File: src/rtl/forth_pkg.sv
// Shared definitions for the Forth core stacks: default sizes, the stack
// operation encoding and the pointer/counter width helpers used by both
// the parameter stack and the return stack.
package forth_pkg;

  // Default data word width of the core.
  localparam int WIDTH        = 16;

  // Default spill RAM depths (entries behind the dedicated top register).
  localparam int PSTACK_DEPTH = 16;
  localparam int RSTACK_DEPTH = 16;

  // Stack operation decoded from the {push, pop} strobe pair.
  typedef enum logic [1:0] {
    OP_NONE    = 2'b00,
    OP_POP     = 2'b01,
    OP_PUSH    = 2'b10,
    OP_REPLACE = 2'b11
  } stack_op_e;

  // Spill RAM pointer width; a depth of one still needs a one-bit pointer.
  function automatic int ptr_w(input int depth);
    return (depth > 1) ? $clog2(depth) : 1;
  endfunction

  // Occupancy counter width able to hold depth+1 (RAM plus top register),
  // with one bit of headroom so the full value never sits on the MSB edge.
  function automatic int cnt_w(input int depth);
    return $clog2(depth + 1) + 1;
  endfunction

endpackage

File: src/rtl/pstack_ram.sv
// Spill RAM for a stack: one synchronous write port, one asynchronous
// read port. Contents are never reset; occupancy tracking lives outside.
module pstack_ram import forth_pkg::*; #(
  parameter  int width     = WIDTH,
  parameter  int depth     = PSTACK_DEPTH,
  localparam int ptr_width = ptr_w(depth)
) (
  input  logic                 clk,
  input  logic                 we,
  input  logic [ptr_width-1:0] waddr,
  input  logic [width-1:0]     wdata,
  input  logic [ptr_width-1:0] raddr,
  output logic [width-1:0]     rdata
);

  logic [width-1:0] mem_q [depth];

  // Synchronous write of one entry when enabled.
  always_ff @(posedge clk) begin
    if (we) begin
      mem_q[waddr] <= wdata;
    end
  end

  assign rdata = mem_q[raddr];

endmodule

File: src/rtl/pstack.sv
// Parameter (data) stack. The next-on-stack value is held in a dedicated
// register that feeds the ALU and memory write data directly; older
// entries spill into a circular RAM. When the stack is full a further
// push silently overwrites the oldest entry and raises a sticky overflow.
module pstack import forth_pkg::*; #(
  parameter  int width     = WIDTH,
  parameter  int depth     = PSTACK_DEPTH,
  localparam int ptr_width = ptr_w(depth),
  localparam int cnt_width = cnt_w(depth)
) (
  input  logic                 clk,
  input  logic                 reset,
  input  logic                 wait_state,
  input  logic                 push,
  input  logic                 pop,
  input  logic [width-1:0]     push_data,
  input  logic                 err_clear,
  output logic [width-1:0]     pstack_top,
  output logic [cnt_width-1:0] count,
  output logic                 empty,
  output logic                 full,
  output logic                 overflow,
  output logic                 underflow
);

  localparam logic [cnt_width-1:0] CNT_ZERO = cnt_width'(0);
  localparam logic [cnt_width-1:0] CNT_ONE  = cnt_width'(1);
  localparam logic [cnt_width-1:0] CNT_FULL = cnt_width'(depth + 1);
  localparam logic [ptr_width-1:0] PTR_ONE  = ptr_width'(1);
  localparam logic [width-1:0]     DATA_ZERO = width'(0);

  // Architectural state.
  logic [width-1:0]     top_q,  top_d;
  logic [ptr_width-1:0] sp_q,   sp_d;
  logic [cnt_width-1:0] count_q, count_d;
  logic                 ovf_q,  ovf_d;
  logic                 unf_q,  unf_d;

  // Spill RAM interface.
  logic                 ram_we_s;
  logic [ptr_width-1:0] ram_raddr_s;
  logic [width-1:0]     ram_rdata_s;

  // Decode helpers.
  stack_op_e op_s;
  logic      is_empty_s;
  logic      is_full_s;

  assign op_s        = stack_op_e'({push, pop});
  assign is_empty_s  = (count_q == CNT_ZERO);
  assign is_full_s   = (count_q == CNT_FULL);
  assign ram_raddr_s = sp_q - PTR_ONE;

  pstack_ram #(
    .width (width),
    .depth (depth)
  ) u_ram (
    .clk   (clk),
    .we    (ram_we_s),
    .waddr (sp_q),
    .wdata (top_q),
    .raddr (ram_raddr_s),
    .rdata (ram_rdata_s)
  );

  // Next-state decode for the top register, spill pointer, count and flags.
  always_comb begin
    top_d    = top_q;
    sp_d     = sp_q;
    count_d  = count_q;
    ovf_d    = ovf_q;
    unf_d    = unf_q;
    ram_we_s = 1'b0;

    if (!wait_state) begin
      // Clearing happens first so that a fresh error this cycle wins.
      if (err_clear) begin
        ovf_d = 1'b0;
        unf_d = 1'b0;
      end else begin
        ovf_d = ovf_q;
        unf_d = unf_q;
      end

      case (op_s)
        OP_PUSH: begin
          top_d = push_data;
          if (is_empty_s) begin
            // First entry lands only in the top register.
            count_d = CNT_ONE;
          end else begin
            // Old top spills; when full this overwrites the oldest slot.
            ram_we_s = 1'b1;
            sp_d     = sp_q + PTR_ONE;
            if (is_full_s) begin
              ovf_d = 1'b1;
            end else begin
              count_d = count_q + CNT_ONE;
            end
          end
        end

        OP_POP: begin
          if (is_empty_s) begin
            unf_d = 1'b1;
          end else if (count_q == CNT_ONE) begin
            top_d   = DATA_ZERO;
            count_d = CNT_ZERO;
          end else begin
            top_d   = ram_rdata_s;
            sp_d    = sp_q - PTR_ONE;
            count_d = count_q - CNT_ONE;
          end
        end

        OP_REPLACE: begin
          // Replace NOS in place; RAM and pointer are untouched.
          top_d = push_data;
          if (is_empty_s) begin
            count_d = CNT_ONE;
            unf_d   = 1'b1;
          end else begin
            count_d = count_q;
          end
        end

        default: begin
          top_d   = top_q;
          count_d = count_q;
        end
      endcase
    end else begin
      // Stalled: everything holds, including pending error clears.
      top_d    = top_q;
      sp_d     = sp_q;
      count_d  = count_q;
      ovf_d    = ovf_q;
      unf_d    = unf_q;
      ram_we_s = 1'b0;
    end
  end

  // State registers with asynchronous clear.
  always_ff @(posedge clk or posedge reset) begin
    if (reset) begin
      top_q   <= DATA_ZERO;
      sp_q    <= '0;
      count_q <= CNT_ZERO;
      ovf_q   <= 1'b0;
      unf_q   <= 1'b0;
    end else begin
      top_q   <= top_d;
      sp_q    <= sp_d;
      count_q <= count_d;
      ovf_q   <= ovf_d;
      unf_q   <= unf_d;
    end
  end

  assign pstack_top = top_q;
  assign count      = count_q;
  assign empty      = is_empty_s;
  assign full       = is_full_s;
  assign overflow   = ovf_q;
  assign underflow  = unf_q;

endmodule

File: config.mk
export PLATFORM = asap7
export DESIGN_NAME = pstack
export DESIGN_NICKNAME = d
export VERILOG_FILES = /design/src/rtl/forth_pkg.sv /design/src/rtl/pstack_ram.sv /design/src/rtl/pstack.sv
export SDC_FILE = /design/constraint.sdc
export NUM_CORES = 1
export LEC_CHECK = 0
export BUFFER_PORTS_ARGS = -buffer_cell BUFx2_ASAP7_75t_R
export CAP_MARGIN = 20
export CELL_PAD_IN_SITES_DETAIL_PLACEMENT = 0
export CELL_PAD_IN_SITES_GLOBAL_PLACEMENT = 1
export CORE_UTILIZATION = 54
export CORNER = TC
export CTS_CLUSTER_SIZE = 40
export DETAILED_ROUTE_END_ITERATION = 7
export MAX_ROUTING_LAYER = M5
export PLACE_DENSITY_LB_ADDON = 0.1
export SYNTH_ARGS = -nofsm -noshare
export SYNTH_HDL_FRONTEND = slang
export SYNTH_HIERARCHICAL = 1
export SYNTH_MINIMUM_KEEP_SIZE = 0
export SYNTH_SLANG_ARGS = --single-unit
File: constraint.sdc
# times in ps, capacitances in fF
create_clock -name clk -period 1070 [get_ports clk]
set_clock_uncertainty 10 [all_clocks]
set_input_delay 0 -clock clk [delete_from_list [all_inputs] [get_ports clk]]
set_output_delay 0 -clock clk [all_outputs]
set_load 5 [all_outputs]
Yosys cells after proc, flatten, opt, wreduce, memory -nomap -nowiden

Memories as Yosys holds them, arrays and structs flattened.
Cells that the tools add are included.

Register bits: 28
Memory bits (writable): 256
Output and inout port bits: 26
Word-level logic and storage cells: 55
Memories kept: 1

Memories:

| memory      | words | bits a word | read ports | clocked after Yosys merged registers in | write ports | line             | RTL |
|---|---|---|---|---|---|---|---|
| u_ram.mem_q | 16    | 16          | 1          | 0                                       | 1           | pstack_ram.sv:16 | `logic [width-1:0] mem_q [depth];` |

Add/sub/neg operators: 4
Eq/ne operators: 10
Mux-type cells: 25
Bitwise operators: 1
Reductions and logical operators: 9

Operators with widths:

| kind                                                | number |
|---|---|
| 2-to-1 mux 16 bit                                   | 2 |
| one-hot mux 16 bit (2 select lines)                 | 1 |
| 2-to-1 mux 6 bit                                    | 5 |
| one-hot mux 6 bit (3 select lines)                  | 1 |
| 2-to-1 mux 1 bit                                    | 12 |
| 2-to-1 mux 4 bit                                    | 3 |
| AND reduction 5 bit                                 | 2 |
| inequality test 2 bit, second input constant        | 4 |
| one-hot mux 4 bit (2 select lines)                  | 1 |
| adder 6 x 1 -> 6 bit, second input constant         | 1 |
| equality test 6 x 1 -> 1 bit, second input constant | 1 |
| equality test 6 x 5 -> 1 bit, second input constant | 1 |
| logical NOT 6 bit                                   | 1 |
| subtractor 6 x 1 -> 6 bit, second input constant    | 1 |
| adder 4 x 1 -> 4 bit, second input constant         | 1 |
| equality test 2 bit, second input constant          | 2 |
| nonzero test 2 bit                                  | 2 |
| OR reduction 2 bit                                  | 2 |
| subtractor 4 x 1 -> 4 bit, second input constant    | 1 |
| inequality test 3 bit, second input constant        | 1 |
| AND reduction 3 bit                                 | 1 |
| nonzero test 3 bit                                  | 1 |
| equality test 2 x 1 -> 1 bit, second input constant | 1 |
| NOT 1 bit                                           | 1 |

Depth between registers and ports, before layout

Gate-level depths: netlist of the first run.

Depth after elaboration: 6
Mapped depth: 10
Mapped depth without buffers: 8

By module

The synthesis of the first run kept the hierarchy.

Modules (own cells, without submodules):

| module     | instances | cells an instance | area each (um^2) |
|---|---|---|---|
| pstack_ram | 1         | 1350              | 175.631 |
| pstack     | 1         | 199               | 27.483 |

Worst setup path before layout of the first run

No wires, ideal clock.

Kind: flip-flop to flip-flop
Start point: register count_q[4] (netlist: count[4])
End point: memory u_ram/mem_q[0][11] (netlist name)
Library setup time: 18.1 ps
Arrival time: 326.4 ps
Required time: 1041.9 ps
Path slack: 715.5 ps
Stages on the path, launching flop included: 10
Path buffers: 2
Clock period less this slack: 354.5 ps
Cell sequence: DFFASRHQNx1 AND4x2 AND2x2 NOR2x1 INVx1 OR5x1 BUFx3 BUFx3 NAND2x1 OA21x2

Longest elaborated chain between the ends: 6

RTL lines:

| element                                | line             | RTL |
|---|---|---|
| start: declaration                     | pstack.sv:35     | `logic [cnt_width-1:0] count_q, count_d;` |
| start signal: assignment               | pstack.sv:154    | `count_q <= count_d;` |
| logical NOT 6 bit                      | pstack.sv:50     | `assign is_empty_s = (count_q == CNT_ZERO);` |
| named net empty                        | pstack.sv:20     | `output logic empty,` |
| 2-to-1 mux 1 bit                       | pstack.sv:88     | `if (is_empty_s) begin` |
| 2-to-1 mux 1 bit                       | pstack.sv:85     | `case (op_s)` |
| 2-to-1 mux 1 bit                       | pstack.sv:75     | `if (!wait_state) begin` |
| named net ram_we_s                     | pstack.sv:40     | `logic ram_we_s;` |
| 2-to-1 mux 1 bit                       | pstack_ram.sv:20 | `if (we) begin` |
| 2-to-1 mux 1 bit (not written as such) | pstack_ram.sv:21 | `mem_q[waddr] <= wdata;` |
| end: declaration                       | pstack_ram.sv:16 |  |

The timed path passes the listed nets, and every way through them passes these cells.

Final worst setup path of the first run

Start point: register sp_q[0]
End point: register top_q[3] (netlist: pstack_top[3])

Longest elaborated chain between the ends: 5

RTL lines:

| element                             | line          | RTL |
|---|---|---|
| start: declaration                  | pstack.sv:34  | `logic [ptr_width-1:0] sp_q, sp_d;` |
| start signal: assignment            | pstack.sv:153 | `sp_q <= sp_d;` |
| subtractor 4 x 1 -> 4 bit           | pstack.sv:52  | `assign ram_raddr_s = sp_q - PTR_ONE;` |
| named net ram_raddr_s[1]            | pstack.sv:41  | `logic [ptr_width-1:0] ram_raddr_s;` |
| memory (16 x 16 bit)                | --            |  |
| named net ram_rdata_s[3]            | pstack.sv:42  | `logic [width-1:0] ram_rdata_s;` |
| 2-to-1 mux 16 bit                   | pstack.sv:106 | `end else if (count_q == CNT_ONE) begin` |
| 2-to-1 mux 16 bit                   | pstack.sv:104 | `if (is_empty_s) begin` |
| one-hot mux 16 bit (2 select lines) | pstack.sv:85  |  |
| end signal: assignment              | pstack.sv:152 | `top_q <= top_d;` |
| end: declaration                    | pstack.sv:33  | `logic [width-1:0] top_q, top_d;` |

The timed path passes the listed nets, and every way through them passes these cells. The select of a mux whose other input is x is not followed.
A chain may end at the register's enable or synchronous reset.

==> run summary, run 1 <==
Tmin final - 635 ps
MaxCap Viol Count - 0
Sw frac - 0.346
Post-DP HPWL - 2.33 mm
Max Root-Sink Buffers - 3
Fraction of layout cells with a size suffix above 1 - 0.373
Core box area - 371 µm²
Routed wire length - 4.25 mm
Switching power - 610 µW
Worst min path class - in2reg
Final instance area - 217 µm²
Residual DRC count - 0
Iteration-0 DRC Markers - 394
Skew-Pair Late Insertion Delay - 97 ps
CTS tree - built
GR Util All Layers - 0.145
Crit Path Max Fanout - 98
FILL cells - 2017
GPL Wtd Cong - 0.588
Final setup fails - 0
Share of power burned in registers - 0.377
Sum Neg Setup Slack - 0 ps
Rel. slew slack - 0.267
Sequential cell area - 85.3 µm²
Worst setup path class - reg2reg
CP required - 1148 ps
Synthesized area - 203 µm²
First-pass detailed-route iteration total - 4
Yosys warning count - 33
First-pass GRT wire length - 6.48 mm
Commonest non-fill, non-tap cells in the layout - NAND2x1, DFFHQNx1, OA21x2, INVx1, BUFx2
Avg Cell Area, Syn - 0.131 µm²
Inserted Diodes - 0
PortBufs - 47
Post-Place Cell Area - 200 µm²
Die width - 21.4 µm
Area grow syn2layout - 6.60%
Congestion Overflow GR - 0
Clock share of power - 0.151
Starting Density - 0.548
Status - complete, no violations
Rows - 71
Crit end category - register
Layout Nets - 1664
Synthesized flop and latch total - 284
Leak - 180 nW
Int Pwr - 1.15 mW
WL/cell - 2.35 µm
Vias in the first global route - 12.1k
RSZ-0062 raised after global routing - no
Pwr dens - 8140 nW/µm²
Period Utilization, post-route - 0.594
Fmax achieved - 1.57 GHz
Arrival time at the worst endpoint - 713 ps
H-tree depth - 2
Via Count - 13.7k
Die area - 458 µm²
CP Launch Type - register
Multi-input gate area - 97.0 µm²
Pin count of the biggest net entering global routing - 194
CTS Buf Count - 37
Final Max Tran Viols - 0
Total power - 1.76 mW
Clock transition at path regs - 15 ps
Commonest non-fill, non-tap cell in the layout - NAND2x1
Root Buffer - BUFx4
Die height - 21.4 µm
Sequential element share of the synthesized area - 0.420
IO Pins - 48
Post-CTS resize count - 0
Worst-margin pin slew - 234 ps
Logic gate share of total power - 0.473
Post-DRT Antenna Nets - 0
Synth cell types - 40
VDD IR max - 3.24 mV
Clock sink count - 284
Vias per cell - 7.59
Endpoints failing hold - 0
Mapped Cells - 1549
[worst paths after layout]
kind	slack, ps	end	startpoint	cells past startpoint
worst min-delay path	7	pstack_top[4]	push_data[4]	7
max in group asynchronous	998	count[4]	reset	7
worst max-delay path	435	pstack_top[3]	sp_q[0]	11
min in group asynchronous	11	pstack_top[11]	reset	7
worst min register to register	56	u_ram/mem_q[4][13]	u_ram/mem_q[4][13]	2
worst max register to register	435	pstack_top[3]	sp_q[0]	11
[worst max-delay path, cell delays in order (launching register included)]
cell and delay [ps]:
DFFASRHQNx1 101, BUFx3 84, XNOR2x2 57, BUFx10 48
BUFx24 55, OA211x2 60, OA33x2 43, AND2x4 22
AO221x1 27, BUFx2 20, OA21x2 16, BUFx2 19
[power by group through the flow]
stage / registers, mW / clock network (mW) / logic [mW]
2_1_floorplan: 0.659 / 0 / 0.816
3_3_place_gp: 0.674 / 0 / 0.802
3_5_place_dp: 0.674 / 0 / 0.806
4_1_cts: 0.664 / 0.268 / 0.823
5_1_grt: 0.672 / 0.279 / 0.870
6_report: 0.664 / 0.265 / 0.833
[sequential cells by signal (all words and copies together), names as in the netlist]
register and flops:
u_ram/mem_q 256, count 6, underflow 1, sp_q 4
overflow 1, pstack_top 16
[routing by layer]
layer	global-route usage	wire length, µm	up-vias
M1	-	-	5347
M7	-	0	-
M3	0.223	2020	653
M6	-	0	0
M5	0.0233	92	0
M2	0.272	1800	7636
M4	0.0237	332	90
[Yosys cell counts (all sizes together)]
cell,count,area (µm²)
INV,169,7.42
AND4,6,0.642
OA22,1,0.146
AO32,5,0.583
AO221,16,2.33
OA33,33,4.81
TIEHI,1,0.0437
DFFHQN,256,74.6
OR3,7,0.612
OR4,7,0.729
NAND2,297,26.0
OA21,179,18.3
AOI221,1,0.204
AND5,1,0.292
AO31,2,0.467
AOI21,2,0.233
AND3,9,1.27
OAI21,1,0.117
AO21,110,9.67
OR5,5,0.583
NOR2,108,9.45
AND2,24,3.15
BUF,135,13.4
DFFASRHQN,28,10.6
OR2,4,0.350
AOI211,2,0.350
OA211,130,15.2
XNOR2,8,1.28
OAI22,2,0.292
[timing repair]
| action | in CTS | in global routing |
|---|---|---|
| setup endpoints to repair | 0 | 0 |
| hold buffers | 101 | 0 |
| setup buffers | 0 | 0 |
| endpoints found under the hold margin | 56 | 0 |
[per-stage QoR]
step / utilization / std cells / worst slack (ps) / hold WS, ps
3_3_place_gp: 0.539 / 1643 / 525 / 33.0
5_1_grt: 0.584 / 1809 / 424 / 1.57
2_1_floorplan: - / 1576 / 716 / 9.96
4_1_cts: 0.583 / 1808 / 486 / 1.75
3_5_place_dp: 0.539 / 1643 / 522 / 33.7
6_report: 0.584 / 1809 / 435 / 6.84
[kinds of logic after synthesis]
family	Yosys count	synth area share
other	1	0.000215
XOR/XNOR	8	0.00632
buffers and inverters	304	0.103
AND/OR/NAND/NOR	468	0.212
AO/OA/AOI/OAI	484	0.259
flip-flops	284	0.420
[area by class of cell]
cell class                      count  share of cell area
Timing Repair Buffer              162              0.0576
Multi-Input combinational cell    960               0.448
Clock inverter                      1            0.000337
Sequential cell                   284               0.394
Tap cell                          142              0.0191
Tie cell                           28             0.00566
Clock buffer                       63              0.0413
Inverter                          169              0.0343
No activity file was read; power rests on OpenSTA's default activity.
==> inputs of run 2 (changes only) <==
Settings changed: CORE_UTILIZATION 54 to 50.
Clock period 1070 ps to 665 ps, I/O delays scaled along.
==> run summary, run 2 (same netlist as run 1, synthesis figures left out) <==
Layout Nets - 1665
Worst-margin pin slew - 268 ps
R2R depth - 10
VDD IR max - 4.25 mV
WL/cell - 2.53 µm
Die area - 491 µm²
GR Util All Layers - 0.148
PortBufs - 47
RSZ-0062 raised after global routing - no
Die width - 22.2 µm
Commonest non-fill, non-tap cells in the layout - NAND2x1, DFFHQNx1, OA21x2, INVx1, BUFx2
CP required - 744 ps
Rel. slew slack - 0.164
FF-to-FF End - pstack_top[4]
Leak - 180 nW
Starting Density - 0.506
GPL Wtd Cong - 0.584
Inserted Diodes - 0
H-tree depth - 2
Endpoints failing hold - 0
Finished Layout Cells - 1816
Skew-Pair Late Insertion Delay - 98 ps
Vias per cell - 7.54
Pwr dens - 13000 nW/µm²
IO Pins - 48
Core box area - 401 µm²
Commonest non-fill, non-tap cell in the layout - NAND2x1
CTS Buf Count - 36
DR WL M4 - 324 µm
MaxCap Viol Count - 0
Routed wire length - 4.60 mm
Worst min path class - in2reg
Congestion Overflow GR - 0
Die height - 22.2 µm
Vias in the first global route - 12.0k
First-pass GRT wire length - 6.85 mm
Post-DP HPWL - 2.49 mm
Rows - 74
Max Root-Sink Buffers - 3
Period Utilization, post-route - 0.776
Post-DRT Antenna Nets - 0
Status - complete, no violations
First-pass detailed-route iteration total - 4
Reg with most FFs - u_ram/mem_q
Area grow syn2layout - 6.50%
Root Buffer - BUFx4
Via Count - 13.7k
Fraction of layout cells with a size suffix above 1 - 0.374
Pin count of the biggest net entering global routing - 132
Final Max Tran Viols - 0
Final instance area - 216 µm²
Tmin final - 516 ps
Core Util, Final - 0.539
Max FFs per register - 256
Clock sink count - 284
Final setup fails - 0
Wl on M2 - 1.93 mm
Crit end category - register
CTS tree - built
Crit path to - pstack_top[4]
Sum Neg Setup Slack - 0 ps
Fmax achieved - 1.94 GHz
Post-CTS resize count - 0
Iteration-0 DRC Markers - 344
CP Launch Type - register
DR WL M3 - 2.24 mm
CP Launch Point - sp_q[0]
Worst setup path class - reg2reg
Placed cells - 1653
R2R Path Start - sp_q[0]
FILL cells - 2258
Arrival time at the worst endpoint - 595 ps
Clock transition at path regs - 15 ps
Post-Place Cell Area - 200 µm²
R2R Setup Slk - 149 ps
Crit Path Max Fanout - 131
Residual DRC count - 0
[run 2: cell type report]
type                       count  area (µm²)  share of cell area
multi-input combinational    960        97.0               0.448
sequential                   284        85.3               0.394
timing repair buffer         164        12.5              0.0578
clock buffer                  63        8.60              0.0398
inverter                     169        7.44              0.0344
tap                          148        4.32              0.0200
tie                           28        1.22             0.00566
[run 2: worst min path at each step]
stage,from,end,slack [ps],depth (start not counted)
4_1_cts,push_data[7],pstack_top[7],2,7
5_1_grt,push_data[10],pstack_top[10],0.8,7
2_1_floorplan,push,overflow,10,2
3_3_place_gp,reset,pstack_top[11],35,3
6_report,push_data[1],pstack_top[1],7,7
3_5_place_dp,reset,pstack_top[12],35,3
[run 2: repair_timing]
action | in CTS | in global routing
hold endpoints to repair | 56 | 1
hold buffers | 99 | 1
setup buffers | 0 | 0
setup endpoints to repair | 0 | 0
[run 2: metrics by stage]
step / hold slack [ps] / total power [mW] / setup slack [ps]
2_1_floorplan: 9.96 / 2.37 / 311
3_3_place_gp: 34.8 / 2.39 / 205
3_5_place_dp: 34.9 / 2.39 / 202
4_1_cts: 2.05 / 2.82 / 182
5_1_grt: 0.773 / 2.92 / 132
6_report: 7.35 / 2.82 / 149
[run 2: routing by layer]
metal,GRT usage,up-vias,part of all wire
M3,0.232,552,0.49
M6,-,0,0
M2,0.271,7701,0.42
M4,0.0260,90,0.070
M5,0.0235,0,0.022
M7,-,-,0
M1,-,5349,-
[run 2: critical path, stage by stage, from the launching register on]
cell	delay [ps]
DFFASRHQNx1	59
BUFx3	44
XNOR2x2	51
BUFx10	32
OA211x2	80
OA33x2	43
AND2x4	22
AO221x1	27
BUFx2	20
OA21x2	16
BUFx2	19
[run 2: power breakdown]
group	switching [mW]	internal (mW)	total (mW)
logic	0.641	0.702	1.34
registers	0.169	0.897	1.07
clock network	0.181	0.233	0.414
total	0.990	1.83	2.82
